### config.mk
export PLATFORM = ihp-sg13g2
export DESIGN_NAME = ptp_gmii_tx
export DESIGN_NICKNAME = d
export VERILOG_FILES = /design/src/rtl/ptp_pkg.sv /design/src/rtl/crc32_d8.sv /design/src/rtl/ptp_gmii_tx.sv
export SDC_FILE = /design/constraint.sdc
export NUM_CORES = 1
export LEC_CHECK = 0
export BUFFER_PORTS_ARGS = -buffer_cell sg13g2_buf_2
export CAP_MARGIN = 0
export CORE_AREA = 20 20 186 189
export CTS_CLUSTER_SIZE = 5
export DETAILED_ROUTE_END_ITERATION = 7
export DIE_AREA = 0 0 206 209
export GPL_ROUTABILITY_DRIVEN = 0
export HOLD_SLACK_MARGIN = 0.08
export PLACE_DENSITY = 0.77
export SYNTH_ARGS = -nofsm -noshare
export SYNTH_HDL_FRONTEND = slang
export SYNTH_HIERARCHICAL = 1
export SYNTH_SLANG_ARGS = --single-unit
### constraint.sdc
create_clock -name clk -period 3.8 [get_ports clk]
set_input_delay 0.38 -clock clk [delete_from_list [all_inputs] [get_ports clk]]
set_output_delay 0.38 -clock clk [all_outputs]
set_load 0.02 [all_outputs]
### src/rtl/ptp_pkg.sv
// Purpose : shared constants, FSM state type and frame layout for the PTP Sync GMII transmitter.
// Latency : n/a (types and constants only).
// Backpressure: n/a.
package ptp_pkg;

    localparam logic [15:0] PTP_ETHERTYPE = 16'h88F7;
    localparam logic [47:0] PTP_MCAST_DA  = 48'h011B19000000;
    localparam logic [3:0]  PTP_MSG_SYNC  = 4'h0;
    localparam logic [7:0]  PTP_VERSION   = 8'h02;
    localparam logic [15:0] PTP_SYNC_LEN  = 16'd44;

    // Normal (MSB-first) form of the IEEE 802.3 polynomial; the serialiser
    // runs the reflected form, derived from this with bit_rev32().
    localparam logic [31:0] CRC32_POLY    = 32'h04C11DB7;
    localparam logic [31:0] CRC32_INIT    = 32'hFFFFFFFF;
    // Remainder left after running data plus its own FCS (normal form).
    localparam logic [31:0] CRC32_RESIDUE = 32'hC704DD7B;

    localparam int PRE_BYTES  = 7;
    localparam int BODY_BYTES = 60;
    localparam int FCS_BYTES  = 4;

    typedef enum logic [2:0] {
        ST_IDLE,
        ST_PRE,
        ST_SFD,
        ST_BODY,
        ST_FCS,
        ST_IFG
    } tx_state_t;

    // The 60 bytes between SFD and FCS, first transmitted byte in the MSBs.
    typedef struct packed {
        logic [47:0] da;
        logic [47:0] sa;
        logic [15:0] ethertype;
        logic [3:0]  transport;
        logic [3:0]  msg_type;
        logic [7:0]  version;
        logic [15:0] msg_len;
        logic [7:0]  domain;
        logic [7:0]  rsvd0;
        logic [15:0] flags;
        logic [63:0] correction;
        logic [31:0] rsvd1;
        logic [63:0] clock_id;
        logic [15:0] port_num;
        logic [15:0] seq_id;
        logic [7:0]  control;
        logic [7:0]  log_interval;
        logic [47:0] ts_sec;
        logic [31:0] ts_ns;
        logic [15:0] pad;
    } sync_frame_t;

    // Same bits viewed as bytes; index 59 is the first byte on the wire.
    typedef logic [BODY_BYTES-1:0][7:0] frame_bytes_t;

    function automatic logic [31:0] bit_rev32(input logic [31:0] v);
        logic [31:0] r;
        for (int i = 0; i < 32; i++) begin
            r[i] = v[31-i];
        end
        return r;
    endfunction

endpackage

### src/rtl/crc32_d8.sv
// Purpose : combinational CRC-32 (IEEE 802.3, reflected) advance by one data byte.
// Latency : 0 cycles, purely combinational; the caller owns the CRC register.
// Backpressure: none; caller decides when to load the result.
//
// Ports: crc_cur  current CRC register (reflected, not inverted)
//        data     byte to fold in, bit 0 first as on the wire
//        crc_nxt  CRC register after the byte
module crc32_d8
    import ptp_pkg::*;
(
    input  logic [31:0] crc_cur,
    input  logic [7:0]  data,
    output logic [31:0] crc_nxt
);

    localparam logic [31:0] POLY_REFL = bit_rev32(CRC32_POLY);

    logic [31:0] c;

    always_comb begin
        c = crc_cur;
        for (int i = 0; i < 8; i++) begin
            if (c[0] ^ data[i]) begin
                c = (c >> 1) ^ POLY_REFL;
            end else begin
                c = c >> 1;
            end
        end
        crc_nxt = c;
    end

endmodule

### src/rtl/ptp_gmii_tx.sv
// Purpose : emits one-step PTPv2 Sync frames (L2, 0x88F7) on an 8-bit GMII transmit port.
// Latency : TX_EN rises 1 cycle after an accepted start; 72 frame cycles, then IFG_CYCLES idle.
// Backpressure: none; start is dropped while busy=1, there is no queue.
//
// Ports: clk/rst            GMII TX clock, async active-low reset
//        start/seq_id       one-cycle request, sequenceId sampled with it
//        rtc_time_in        {sec[47:0], ns[31:0]}, sampled during the SFD cycle
//        gmii_ctrl/data     TX_EN/TXD, registered
//        busy/done          frame in progress (incl. IFG) / pulse after last FCS byte
module ptp_gmii_tx
    import ptp_pkg::*;
#(
    parameter logic [47:0] SRC_MAC      = 48'h000A35000001,
    parameter logic [7:0]  DOMAIN       = 8'd0,
    parameter logic [7:0]  LOG_INTERVAL = 8'h00,
    parameter int          IFG_CYCLES   = 12     // must be >= 1
)(
    input  logic        clk,
    input  logic        rst,
    input  logic        start,
    input  logic [15:0] seq_id,
    input  logic [79:0] rtc_time_in,
    output logic        gmii_ctrl,
    output logic [7:0]  gmii_data,
    output logic        busy,
    output logic        done
);

    localparam logic [15:0] PRE_LAST  = 16'(PRE_BYTES - 1);
    localparam logic [15:0] BODY_LAST = 16'(BODY_BYTES - 1);
    localparam logic [15:0] FCS_LAST  = 16'(FCS_BYTES - 1);
    localparam logic [15:0] IFG_LAST  = 16'(IFG_CYCLES - 1);

    tx_state_t    state, state_nxt;
    logic [15:0]  cnt, cnt_nxt;
    logic [15:0]  seq_q;
    logic [79:0]  ts_q;
    logic [31:0]  crc_q, crc_upd, crc_d, crc_fin;

    logic         ctrl_d, busy_d, done_d;
    logic [7:0]   data_d;

    sync_frame_t  frame;
    frame_bytes_t frame_bytes;
    logic [5:0]   body_idx;

    // Frame contents; only seq_q and ts_q vary between frames.
    always_comb begin
        frame              = '0;
        frame.da           = PTP_MCAST_DA;
        frame.sa           = SRC_MAC;
        frame.ethertype    = PTP_ETHERTYPE;
        frame.transport    = 4'h0;
        frame.msg_type     = PTP_MSG_SYNC;
        frame.version      = PTP_VERSION;
        frame.msg_len      = PTP_SYNC_LEN;
        frame.domain       = DOMAIN;
        frame.clock_id     = {SRC_MAC[47:24], 16'hFFFE, SRC_MAC[23:0]};
        frame.port_num     = 16'h0001;
        frame.seq_id       = seq_q;
        frame.log_interval = LOG_INTERVAL;
        frame.ts_sec       = ts_q[79:32];
        frame.ts_ns        = ts_q[31:0];
    end

    assign frame_bytes = frame;

    // State register; outputs are registered from the next-state decode so
    // every GMII output comes straight off a flop.
    always_ff @(posedge clk or negedge rst) begin
        if (!rst) begin
            state     <= ST_IDLE;
            cnt       <= '0;
            seq_q     <= '0;
            ts_q      <= '0;
            crc_q     <= CRC32_INIT;
            gmii_ctrl <= 1'b0;
            gmii_data <= 8'h00;
            busy      <= 1'b0;
            done      <= 1'b0;
        end else begin
            state     <= state_nxt;
            cnt       <= cnt_nxt;
            crc_q     <= crc_d;
            gmii_ctrl <= ctrl_d;
            gmii_data <= data_d;
            busy      <= busy_d;
            done      <= done_d;
            if (state == ST_IDLE && start) begin
                seq_q <= seq_id;
            end
            // Timestamp is frozen on the SFD cycle so the value on the wire
            // matches the moment the frame's start delimiter went out.
            if (state == ST_SFD) begin
                ts_q <= rtc_time_in;
            end
        end
    end

    // Next-state decode.
    always_comb begin
        state_nxt = state;
        cnt_nxt   = cnt + 16'd1;
        unique case (state)
            ST_IDLE: begin
                cnt_nxt = '0;
                if (start) begin
                    state_nxt = ST_PRE;
                end
            end
            ST_PRE: begin
                if (cnt == PRE_LAST) begin
                    state_nxt = ST_SFD;
                    cnt_nxt   = '0;
                end
            end
            ST_SFD: begin
                state_nxt = ST_BODY;
                cnt_nxt   = '0;
            end
            ST_BODY: begin
                if (cnt == BODY_LAST) begin
                    state_nxt = ST_FCS;
                    cnt_nxt   = '0;
                end
            end
            ST_FCS: begin
                if (cnt == FCS_LAST) begin
                    state_nxt = ST_IFG;
                    cnt_nxt   = '0;
                end
            end
            ST_IFG: begin
                if (cnt == IFG_LAST) begin
                    state_nxt = ST_IDLE;
                    cnt_nxt   = '0;
                end
            end
            default: begin
                state_nxt = ST_IDLE;
                cnt_nxt   = '0;
            end
        endcase
    end

    // Output decode: values for the cycle after this edge.
    assign body_idx = 6'(BODY_LAST) - cnt_nxt[5:0];
    assign crc_fin  = ~crc_q;

    // The CRC absorbs the very byte being loaded into gmii_data, so after
    // the last body byte is loaded crc_q already covers the whole frame.
    crc32_d8 u_crc (
        .crc_cur (crc_q),
        .data    (data_d),
        .crc_nxt (crc_upd)
    );

    always_comb begin
        ctrl_d = 1'b0;
        data_d = 8'h00;
        busy_d = (state_nxt != ST_IDLE);
        done_d = (state == ST_FCS) && (state_nxt == ST_IFG);
        crc_d  = CRC32_INIT;
        unique case (state_nxt)
            ST_PRE: begin
                ctrl_d = 1'b1;
                data_d = 8'h55;
            end
            ST_SFD: begin
                ctrl_d = 1'b1;
                data_d = 8'hD5;
            end
            ST_BODY: begin
                ctrl_d = 1'b1;
                data_d = frame_bytes[body_idx];
                crc_d  = crc_upd;
            end
            ST_FCS: begin
                // Least significant CRC byte goes first (802.3 bit order).
                ctrl_d = 1'b1;
                data_d = crc_fin[{cnt_nxt[1:0], 3'b000} +: 8];
                crc_d  = crc_q;
            end
            default: begin
                ctrl_d = 1'b0;
                data_d = 8'h00;
            end
        endcase
    end

endmodule

==> Word-level counts from Yosys, hierarchy flattened <==
Cells that the tools add are included.
{ "totals": {"ff_bits": 158, "output_inout_bits": 11} }
{ "op_classes": {"addsub": 2, "n_lt_le_gt_ge": 1, "n_eq_ne": 14, "shifts": 1, "n_mux": 24, "n_bitwise": 17, "reduce_logical": 5} }
{ "op_table": {"columns": ["op", "n"], "rows": [
  ["$mux 32", 8],
  ["$not 13->14", 8],
  ["$mux 16", 4],
  ["$pmux 16 s4", 1],
  ["$pmux 32 s2", 1],
  ["$bmux 8 s6", 1],
  ["$not 32->32", 1],
  ["$pmux 8 s4", 1],
  ["$shiftx 32x6->8", 1],
  ["$pmux 3 s6", 1],
  ["$add 16x1->16 const B", 1],
  ["$eq 16x2->1 const B", 1],
  ["$eq 16x3->1 const B", 1],
  ["$eq 16x4->1 const B", 1],
  ["$eq 16x6->1 const B", 1],
  ["$mux 3", 5],
  ["$eq 3x2->1 const B", 4],
  ["$eq 3x3->1 const B", 4],
  ["$mux 8", 1],
  ["$xor 1x1->1", 8],
  ["$lt 6x7->1 const B", 1],
  ["$eq 3x1->1 const B", 2],
  ["$sub 6x6->6 const A", 1],
  ["$reduce_or 4->1", 1],
  ["other kinds (4)", 5]
]} }

==> Longest topological paths before layout <==
Gate-level depths: netlist (run 1).
{ "depth": {"word_depth": 24, "depth_mapped": 20} }

==> Cells and area by module <==
The synthesis (run 1) kept the hierarchy.
{ "by_module_without_submodules": {"columns": ["mod", "n_inst", "cells_per_inst", "area_per_inst_um2", "seq_area_each_um2"], "rows": [
  ["ptp_gmii_tx", 1, 807, 14871.2, 7740.2],
  ["crc32_d8", 1, 71, 1021.5, 0.0]
]} }

==> Worst setup path after synthesis (run 1) <==
OpenSTA, ideal clock, no wires.
{ "synth_path": {"kind": "flip-flop to flip-flop", "from": "register cnt[12]", "to": "register crc_q[18]", "setup_ns": 0.124, "arrival_ns": 2.767, "path_slack_ns": 0.910, "path_stages_with_launch": 19, "path_buffers": 4, "period_less_slack_ns": 2.890, "path_cell_list": "dfrbpq_1 > buf_8 > or4_1 > nor4_2 > a21o_1 > a21o_2 > buf_8 > inv_4 > buf_8 > buf_4 > a221oi_1 > o21ai_1 > a22oi_1 > xnor2_1 > xnor2_1 > xnor2_1 > xor2_1 > xnor2_1 > o21ai_1"} }
{ "synth_lines": {"columns": ["item", "line", "source"], "rows": [
  ["start, declared", "ptp_gmii_tx.sv:35", "logic [15:0] cnt, cnt_nxt;"],
  ["start signal, assigned", "ptp_gmii_tx.sv:83", "cnt <= cnt_nxt;"],
  ["$eq 16x4->1, or another cell as far along", "ptp_gmii_tx.sv:134", "if (cnt == IFG_LAST) begin"],
  ["$mux 16, on equally long branches", null, null],
  ["$pmux 16 s4 *", "ptp_gmii_tx.sv:104", "unique case (state)"],
  ["via cnt_nxt[3]", "ptp_gmii_tx.sv:35", null],
  ["$sub 6x6->6 *", "ptp_gmii_tx.sv:147", "assign body_idx = 6'(BODY_LAST) - cnt_nxt[5:0];"],
  ["$bmux 8 s6 *", "ptp_gmii_tx.sv:175", "data_d = frame_bytes[body_idx];"],
  ["$mux 8 (not written as such) *", "ptp_gmii_tx.sv:175", null],
  ["$pmux 8 s4 *", "ptp_gmii_tx.sv:164", "unique case (state_nxt)"],
  ["via data_d[0]", "ptp_gmii_tx.sv:41", "logic [7:0] data_d;"],
  ["$xor 1x1->1 *", "crc32_d8.sv:23", "if (c[0] ^ data[i]) begin"],
  ["$mux 32 * (6 in series)", "crc32_d8.sv:23", null],
  ["$xor 1x1->1 *", "crc32_d8.sv:23", null],
  ["$mux 32 * (2 in series)", "crc32_d8.sv:23", null],
  ["via crc_upd[18]", "ptp_gmii_tx.sv:38", "logic [31:0] crc_q, crc_upd, crc_d, crc_fin;"],
  ["$pmux 32 s2 *", "ptp_gmii_tx.sv:164", null],
  ["end signal, assigned", "ptp_gmii_tx.sv:84", "crc_q <= crc_d;"],
  ["end, declared", "ptp_gmii_tx.sv:38", null]
]} }
Mark *: on every way through the listed nets, which the timed path passes. The rest lies on a longest branch. The select of a mux whose other input is x is not followed.
A chain may end at the register's enable or synchronous reset.

==> Worst setup path after layout (run 1) <==
{ "layout_path": {"from": "register cnt[0]", "to": "register crc_q[20]"} }
{ "layout_lines": {"columns": ["item", "line", "source"], "rows": [
  ["$add 16x1->16, or another cell as far along", "ptp_gmii_tx.sv:103", "cnt_nxt = cnt + 16'd1;"],
  ["$mux 16, on equally long branches", null, null],
  ["$pmux 16 s4", "ptp_gmii_tx.sv:104", null],
  ["$sub 6x6->6", "ptp_gmii_tx.sv:147", null],
  ["$bmux 8 s6", "ptp_gmii_tx.sv:175", null],
  ["$mux 8 (not written as such)", "ptp_gmii_tx.sv:175", null],
  ["$pmux 8 s4 *", "ptp_gmii_tx.sv:164", null],
  ["via data_d[3]", "ptp_gmii_tx.sv:41", null],
  ["[2 not listed]", null, null],
  ["$not 13->14 (no line)", null, null],
  ["$mux 32 * (2 in series)", "crc32_d8.sv:23", null],
  ["$not 13->14 (no line)", null, null],
  ["$mux 32 *", "crc32_d8.sv:23", null],
  ["$not 13->14 (no line)", null, null],
  ["$mux 32 *", "crc32_d8.sv:23", null],
  ["via crc_upd[20]", "ptp_gmii_tx.sv:38", null],
  ["$pmux 32 s2 *", "ptp_gmii_tx.sv:164", null]
]} }
Marks and branches as above.

==> results of run 1 <==
==> layout make-up <==
type,instances,area share (%)
Clock inverter,2,0.0591
Multi-Input combinational cell,609,39.0
Clock buffer,49,8.17
Inverter,45,1.39
Sequential cell,158,42.0
Timing Repair Buffer,209,9.33
==> per-stage QoR <==
stage | instances | worst slack (ns) | instance area [sq um] | utilization [%] | total power, mW
floorplan | 878 | 0.910 | 15900 | - | 2.30
global placement | 1021 | 0.543 | 16900 | 61.4 | 2.37
detailed placement | 1021 | 0.446 | 16900 | 61.4 | 2.37
CTS | 1072 | 0.428 | 18400 | 66.9 | 4.16
global route | 1072 | 0.0522 | 18400 | 66.9 | 4.25
finish | 1072 | 0.338 | 18400 | 66.9 | 4.15
==> where the power goes <==
| part | switching [mW] | internal (mW) |
|---|---|---|
| clock network | 0.547 | 1.25 |
| registers | 0.0200 | 2.24 |
| logic | 0.0436 | 0.0539 |
| total | 0.611 | 3.54 |
==> kinds of logic after synthesis <==
| logic type | count (synthesis) | share of synthesized area, % |
|---|---|---|
| AO/OA/AOI/OAI | 192 | 12.8 |
| XOR/XNOR | 85 | 7.76 |
| buffers and inverters | 111 | 6.10 |
| flip-flops | 158 | 48.7 |
| multiplexers | 102 | 11.6 |
| AND/OR/NAND/NOR | 230 | 13.0 |
==> worst max path at each step <==
| stage | from | endpoint | slack [ns] |
|---|---|---|---|
| final | cnt[0] | crc_q[20] | 0.34 |
| after global routing | cnt[0] | crc_q[23] | 0.05 |
| after CTS | cnt[0] | crc_q[20] | 0.43 |
| after detailed placement | cnt[0] | crc_q[20] | 0.45 |
| after global placement | cnt[0] | crc_q[18] | 0.54 |
| after floorplan | cnt[12] | crc_q[18] | 0.91 |
==> sequential cells by signal, summed over array words and instances (netlist names) <==
signal,cells
ts_q,80
crc_q,32
cnt,16
seq_q,16
gmii_data,8
state,3
busy,1
done,1
gmii_ctrl,1
==> metal layers <==
metal	up-vias	share of wire, %	GRT usage (%)
Metal1	3603	-	-
Metal2	3370	48	25.2
Metal3	288	46	16.8
Metal4	4	5.5	0.541
Metal5	-	0.030	0
==> synthesized netlist by cell type <==
library cell	count
a21o_2	2
or3_1	3
mux2_1	102
buf_4	10
and4_1	2
and3_1	3
or2_1	3
nor2_2	2
xnor2_1	72
nor4_1	6
nor3_1	13
nor4_2	5
or4_1	2
nor2b_2	1
nand3b_1	6
buf_1	23
and2_1	12
nand2_1	75
a21o_1	14
a22oi_1	37
nor2b_1	10
nor3_2	2
buf_2	26
nand4_1	9
xor2_1	13
dfrbpq_1	158
nor2_1	36
nand2_2	2
a21oi_1	32
a221oi_1	30
o21ai_1	77
buf_8	7
nand3_1	25
inv_1	43
inv_4	2
nand2b_1	13
==> worst max-delay path: cells and delay by family (launching register included) <==
kind | cells | cell delay, ns
compound gates | 5 | 0.80
xor+xnor | 5 | 1.11
buf+inv | 4 | 0.51
flops | 1 | 0.24
simple gates | 5 | 0.67
==> flow_summary.rst, run 1 <==
.. list-table::
   :header-rows: 1

   * - Metric
     - Value
   * - Biggest area consumer among synthesized cells
     - dfrbpq_1
   * - Area fraction of the dominant cell type after synthesis
     - 48.7%
   * - Count of inserted antenna diode cells
     - 0
   * - Number of levels the H-tree was split into
     - 5
   * - Clk Latency, worst-skew pair
     - 0.38 ns
   * - Syn Nets
     - 977
   * - Vert. Die Dim
     - 209 microns
   * - Number of input and output port buffers inserted
     - 109
   * - Cells after synthesis
     - a little under 900
   * - Distinct cells, synth
     - 36
   * - Post-synth design cell area
     - ~0.016 sq mm
   * - Combined flip-flop and latch cell area
     - ~0.0077 sq mm
   * - Sort of element at the start of the critical path
     - register
   * - Number of maximum-capacitance constraint violations
     - 0
   * - Post-route fraction of the period consumed by the critical path
     - ~91%
   * - Max-slew headroom at the worst pin
     - 82.5%
   * - Leakage power summed over all cells
     - about 700 nW
   * - Wire length after detailed routing
     - 33.0 mm
   * - Worst hold start
     - rtc_time_in[66]
   * - Metal2 Wirelength
     - between 15 and 20 mm
   * - TritonCTS clock tree
     - done
   * - Final setup violating endpoints
     - 0
   * - Post-synthesis sequential element count
     - between 150 and 200
   * - Worst IR Drop VDD
     - 0.00249 V
   * - TNS Setup
     - 0 ns
   * - Ratio of routed vias to standard cells
     - 6.78
   * - Classification of the worst-slack hold path
     - input port to register
   * - Global-route wire length before repair
     - 51.5 mm
   * - Vias in the first global route
     - between 7,000 and 8,000
   * - Post-CTS clock slew at the launch and capture registers of the worst setup and hold paths
     - approximately 0.030 ns
   * - Kind of capture point of the worst setup path
     - register
   * - Die X
     - ~210 microns
   * - Die Outline Area
     - roughly 0.043 sq mm
   * - Area of the multi-input gates
     - a little over 0.007 sq mm
   * - Initial cell density of the core
     - about 58%
   * - Top post-synthesis cells by area
     - dfrbpq_1 (49%), mux2_1 (12%), xnor2_1 (6.6%), o21ai_1 (4.4%), nand2_1 (3.4%)
   * - Total track usage
     - a little over a tenth
   * - Total I/O pin count
     - 110
   * - Worst path most repeated cell
     - xnor2_1
   * - Fraction of the yosys area taken by sequential cells
     - just under 50%
   * - Length in cells of the worst reg-to-reg path
     - 19
   * - Number of buffers created by CTS
     - between 40 and 50
   * - Run status
     - finished with violations
   * - Startpoint of the worst register-to-register path
     - cnt[0]
   * - Total gr overflow
     - 0
   * - Layout cell share with drive strength beyond 1
     - 16.4%
   * - Routed Metal3 length
     - 15.2 mm
   * - Number of instances resized during post-cts repair
     - 0
   * - Initial drt markers
     - 375
   * - Unrepaired setup endpoints after global routing
     - false
   * - CP max stage delay
     - approximately 0.3 ns
   * - PD cells
     - 225 mW/mm^2
   * - Placeable core area
     - ~0.028 sq mm
   * - Max-fanout violation count
     - 1
   * - Min Clock Period, post-route
     - 3.46 ns
   * - Layout Nets
     - ~1,200
   * - Crit Reg-Reg Endpoint
     - crc_q[20]
   * - Chain of cells forming the critical path
     - buf_1 -> and2_1 -> nand2_2 -> a221oi_1 -> nor3_2 -> inv_4 -> buf_1 -> buf_1 -> nand2_1 -> o21ai_1 -> nand3_1 -> a221oi_1 -> o21ai_1 -> xnor2_1 -> xnor2_1 -> xnor2_1 -> xnor2_1 -> xnor2_1 -> o21ai_1
   * - Area added between synthesis and finish
     - 15.9%
   * - Data required time of the critical path
     - roughly 4 ns
   * - Number of fillers in the final layout
     - roughly 1,300
   * - Wirelength per Cell
     - just over 30 microns
   * - Critical path type
     - register to register
   * - Hold_buf cts
     - 0
   * - Yosys warning count
     - 4
   * - Worst Max-Slew Pin Slew
     - about 0.44 ns
   * - Internal reg-to-reg setup slack
     - between 0.3 and 0.4 ns
   * - Post-detailed-route count of antenna-violating nets
     - 0
   * - Root buf cell
     - buf_8
   * - Maximum clock skew at final layout
     - roughly 0.011 ns
   * - Total via count after detailed routing
     - between 7,000 and 8,000
   * - Hold Path Cell Cnt
     - 2
   * - Max Clk Rate
     - slightly below 300 MHz
   * - Routed wire length on Metal4
     - 1.83 mm
   * - Commonest non-fill, non-tap cell in the layout
     - dfrbpq_1
   * - Post-route DRC
     - 0
   * - Post-CTS Setup Repair Bufs
     - 0
   * - Slowest stage cell, crit path
     - xnor2_1
   * - Row count
     - 44
   * - Maximum number of pins on one net before global-route repair
     - 17
   * - Number of buffers on the longest clock path
     - 3
   * - Commonest cells after routing, fill and taps aside
     - dfrbpq_1 (158), buf_2 (111), mux2_1 (102), buf_1 (98), o21ai_1 (77)
   * - Average cell area after synthesis
     - between 15 and 20 sq um
   * - Failing checks
     - max-fanout violations
   * - Initial antenna violation count
     - 0
   * - CP Max Fanout
     - 8
   * - Num Clock Sinks
     - about 160
   * - Final-layout worst hold slack
     - just under 0.2 ns
   * - Tapcells
     - 0
   * - Router iterations before antenna repair
     - 4
   * - Number of failing hold endpoints at the final stage
     - 0
   * - Worst hold path endpoint
     - ts_q[66]
   * - Critical Path AT
     - between 3 and 4 ns
   * - Placed wire-length estimate
     - approximately 26 mm
   * - Final max-slew violation count
     - 0
Power figures use the tool's default switching activity.
==> run 2: changes to the inputs <==
Settings changed: CORE_AREA 20 20 186 189 to 18 18 184 187, DIE_AREA 0 0 206 209 to 0 0 202 205.
Clock period 3.8 ns to 3.7 ns, I/O delays scaled along.
==> run 2 against run 1 <==
Against the previous run: the flow still finishes with violations (max-fanout violations); die area down 3.8%; global-route usage up 0.38 points; largest cell class unchanged; first-iteration DRC count up 67%; routed wire length up 1.0%; cell count unchanged.
==> flow_summary.rst, run 2 (same netlist as run 1, synthesis figures left out) <==
.. list-table::
   :header-rows: 1

   * - Metric
     - Value
   * - Row count
     - 44
   * - TNS Setup
     - 0 ns
   * - Unrepaired setup endpoints after global routing
     - false
   * - PD cells
     - 232 mW/mm^2
   * - Max-slew headroom at the worst pin
     - a little under nine tenths
   * - Data required time of the critical path
     - 3.94 ns
   * - Commonest cells after routing, fill and taps aside
     - dfrbpq_1 (158), buf_2 (112), mux2_1 (102), buf_1 (97), o21ai_1 (77)
   * - Kind of capture point of the worst setup path
     - register
   * - Total via count after detailed routing
     - ~7,400
   * - Worst hold start
     - rtc_time_in[4]
   * - Layout cell share with drive strength beyond 1
     - roughly 17%
   * - Ratio of routed vias to standard cells
     - a little under 7
   * - Fraction of the core area covered by cells at the end of the flow
     - around 67%
   * - Critical Path AT
     - between 3 and 4 ns
   * - Hold Path Cell Cnt
     - 2
   * - Startpoint of the worst register-to-register path
     - cnt[10]
   * - Max-fanout violation count
     - 1
   * - Leakage power summed over all cells
     - between 700 and 800 nW
   * - Count of inserted antenna diode cells
     - 0
   * - Vias in the first global route
     - roughly 7,500
   * - Post-CTS Setup Repair Bufs
     - 0
   * - Final max-slew violation count
     - 0
   * - Sort of element at the start of the critical path
     - register
   * - Worst IR Drop VDD
     - 0.0157 V
   * - Min Clock Period, post-route
     - between 3 and 4 ns
   * - Commonest non-fill, non-tap cell in the layout
     - dfrbpq_1
   * - Max Clk Rate
     - 290 MHz
   * - Number of input and output port buffers inserted
     - roughly 110
   * - Failing checks
     - max-fanout violations
   * - Wirelength per Cell
     - around 31 microns
   * - Initial antenna violation count
     - 0
   * - Global-route wire length before repair
     - ~51 mm
   * - Total I/O pin count
     - 110
   * - Maximum number of pins on one net before global-route repair
     - 17
   * - Total track usage
     - 10.8%
   * - Wire length after detailed routing
     - approximately 33 mm
   * - Clk Latency, worst-skew pair
     - between 0.3 and 0.4 ns
   * - Post-route fraction of the period consumed by the critical path
     - between 90% and 100%
   * - Placed wire-length estimate
     - 25.8 mm
   * - Die X
     - a little over 200 microns
   * - Run status
     - finished with violations
   * - Hold_buf cts
     - 0
   * - Critical path type
     - register to register
   * - Worst hold path endpoint
     - ts_q[4]
   * - Num Clock Sinks
     - 158
   * - Internal reg-to-reg setup slack
     - ~0.26 ns
   * - Maximum clock skew at final layout
     - ~0.0071 ns
   * - Tapcells
     - 0
   * - Combined flip-flop and latch cell area
     - 0.00774 sq mm
   * - Number of failing hold endpoints at the final stage
     - 0
   * - Initial drt markers
     - roughly 630
   * - Worst Max-Slew Pin Slew
     - roughly 0.37 ns
   * - Number of flip-flops under the largest register name
     - 80
   * - CP Max Fanout
     - 8
   * - Router iterations before antenna repair
     - 5
   * - Number of buffers created by CTS
     - between 40 and 50
   * - Classification of the worst-slack hold path
     - input port to register
   * - Area of the multi-input gates
     - a little over 0.007 sq mm
   * - Final setup violating endpoints
     - 0
   * - Post-route DRC
     - 0
   * - Placeable core area
     - approximately 0.028 sq mm
   * - TritonCTS clock tree
     - done
   * - Initial cell density of the core
     - 57.7%
   * - Length in cells of the worst reg-to-reg path
     - 17
   * - Layout Nets
     - roughly 1,200
   * - Number of levels the H-tree was split into
     - 5
   * - Root buf cell
     - buf_8
   * - Reg with most FFs
     - ts_q
   * - Die Outline Area
     - between 0.04 and 0.05 sq mm
   * - Post-CTS clock slew at the launch and capture registers of the worst setup and hold paths
     - about 0.03 ns
   * - Number of instances resized during post-cts repair
     - 0
   * - Post-detailed-route count of antenna-violating nets
     - 0
   * - Vert. Die Dim
     - just over 200 microns
   * - Number of fillers in the final layout
     - 1,275
   * - Crit Reg-Reg Endpoint
     - crc_q[20]
   * - Area added between synthesis and finish
     - 15.9%
   * - Registers with the most flip-flops
     - ts_q x80, crc_q x32
   * - Total gr overflow
     - 0
   * - Number of buffers on the longest clock path
     - 3
   * - Number of maximum-capacitance constraint violations
     - 0
## run 2: final cells by class
cell class              instances  area share, %
clock buffers                  49           8.17
clock inverters                 2         0.0591
inverters                      45           1.39
multi-input cells             609           39.0
flip-flops and latches        158           42.0
repair buffers                209           9.34
## run 2: metrics by stage
stage / worst slack [ns] / power (mW) / cells / hold WS [ns] / area, sq um
finish: 0.256 / 4.27 / 1072 / 0.187 / 18400
floorplan: 0.810 / 2.36 / 878 / 0.263 / 15900
global route: 0.0176 / 4.38 / 1072 / 0.152 / 18400
CTS: 0.349 / 4.29 / 1072 / 0.157 / 18400
global placement: 0.499 / 2.43 / 1021 / 0.273 / 16900
detailed placement: 0.365 / 2.43 / 1021 / 0.280 / 16900
## run 2: worst max-delay path by stage
stage / slack (ns) / depth (start not counted) / startpoint / end
3_5_place_dp: 0.36 / 17 / cnt[0] / crc_q[18]
3_3_place_gp: 0.50 / 17 / cnt[0] / crc_q[18]
4_1_cts: 0.35 / 17 / cnt[0] / crc_q[18]
5_1_grt: 0.02 / 17 / cnt[10] / crc_q[20]
2_1_floorplan: 0.81 / 18 / cnt[12] / crc_q[18]
6_report: 0.26 / 17 / cnt[10] / crc_q[20]
## run 2: worst max-delay path, stage by stage (launching register included)
cell      delay (ns)
dfrbpq_1        0.21
nor4_1          0.27
nand2_1         0.19
o21ai_1         0.21
buf_1           0.18
a21o_1          0.19
buf_1           0.20
buf_1           0.22
nand3_1         0.12
o21ai_1         0.05
a221oi_1        0.09
o21ai_1         0.15
xnor2_1         0.28
xnor2_1         0.25
xnor2_1         0.28
xnor2_1         0.18
xnor2_1         0.12
o21ai_1         0.09
## run 2: power breakdown
part,total [mW],switching (mW),internal [mW]
Clock,1.86,0.572,1.28
Sequential,2.32,0.0208,2.30
Combinational,0.100,0.0452,0.0551
## run 2: per-layer routing
layer	track usage, %	up-vias	wire [microns]
Metal1	-	3594	-
Metal2	26.5	3367	15900
Metal3	17.0	394	15100
Metal4	0.890	4	2370
Metal5	0	-	12
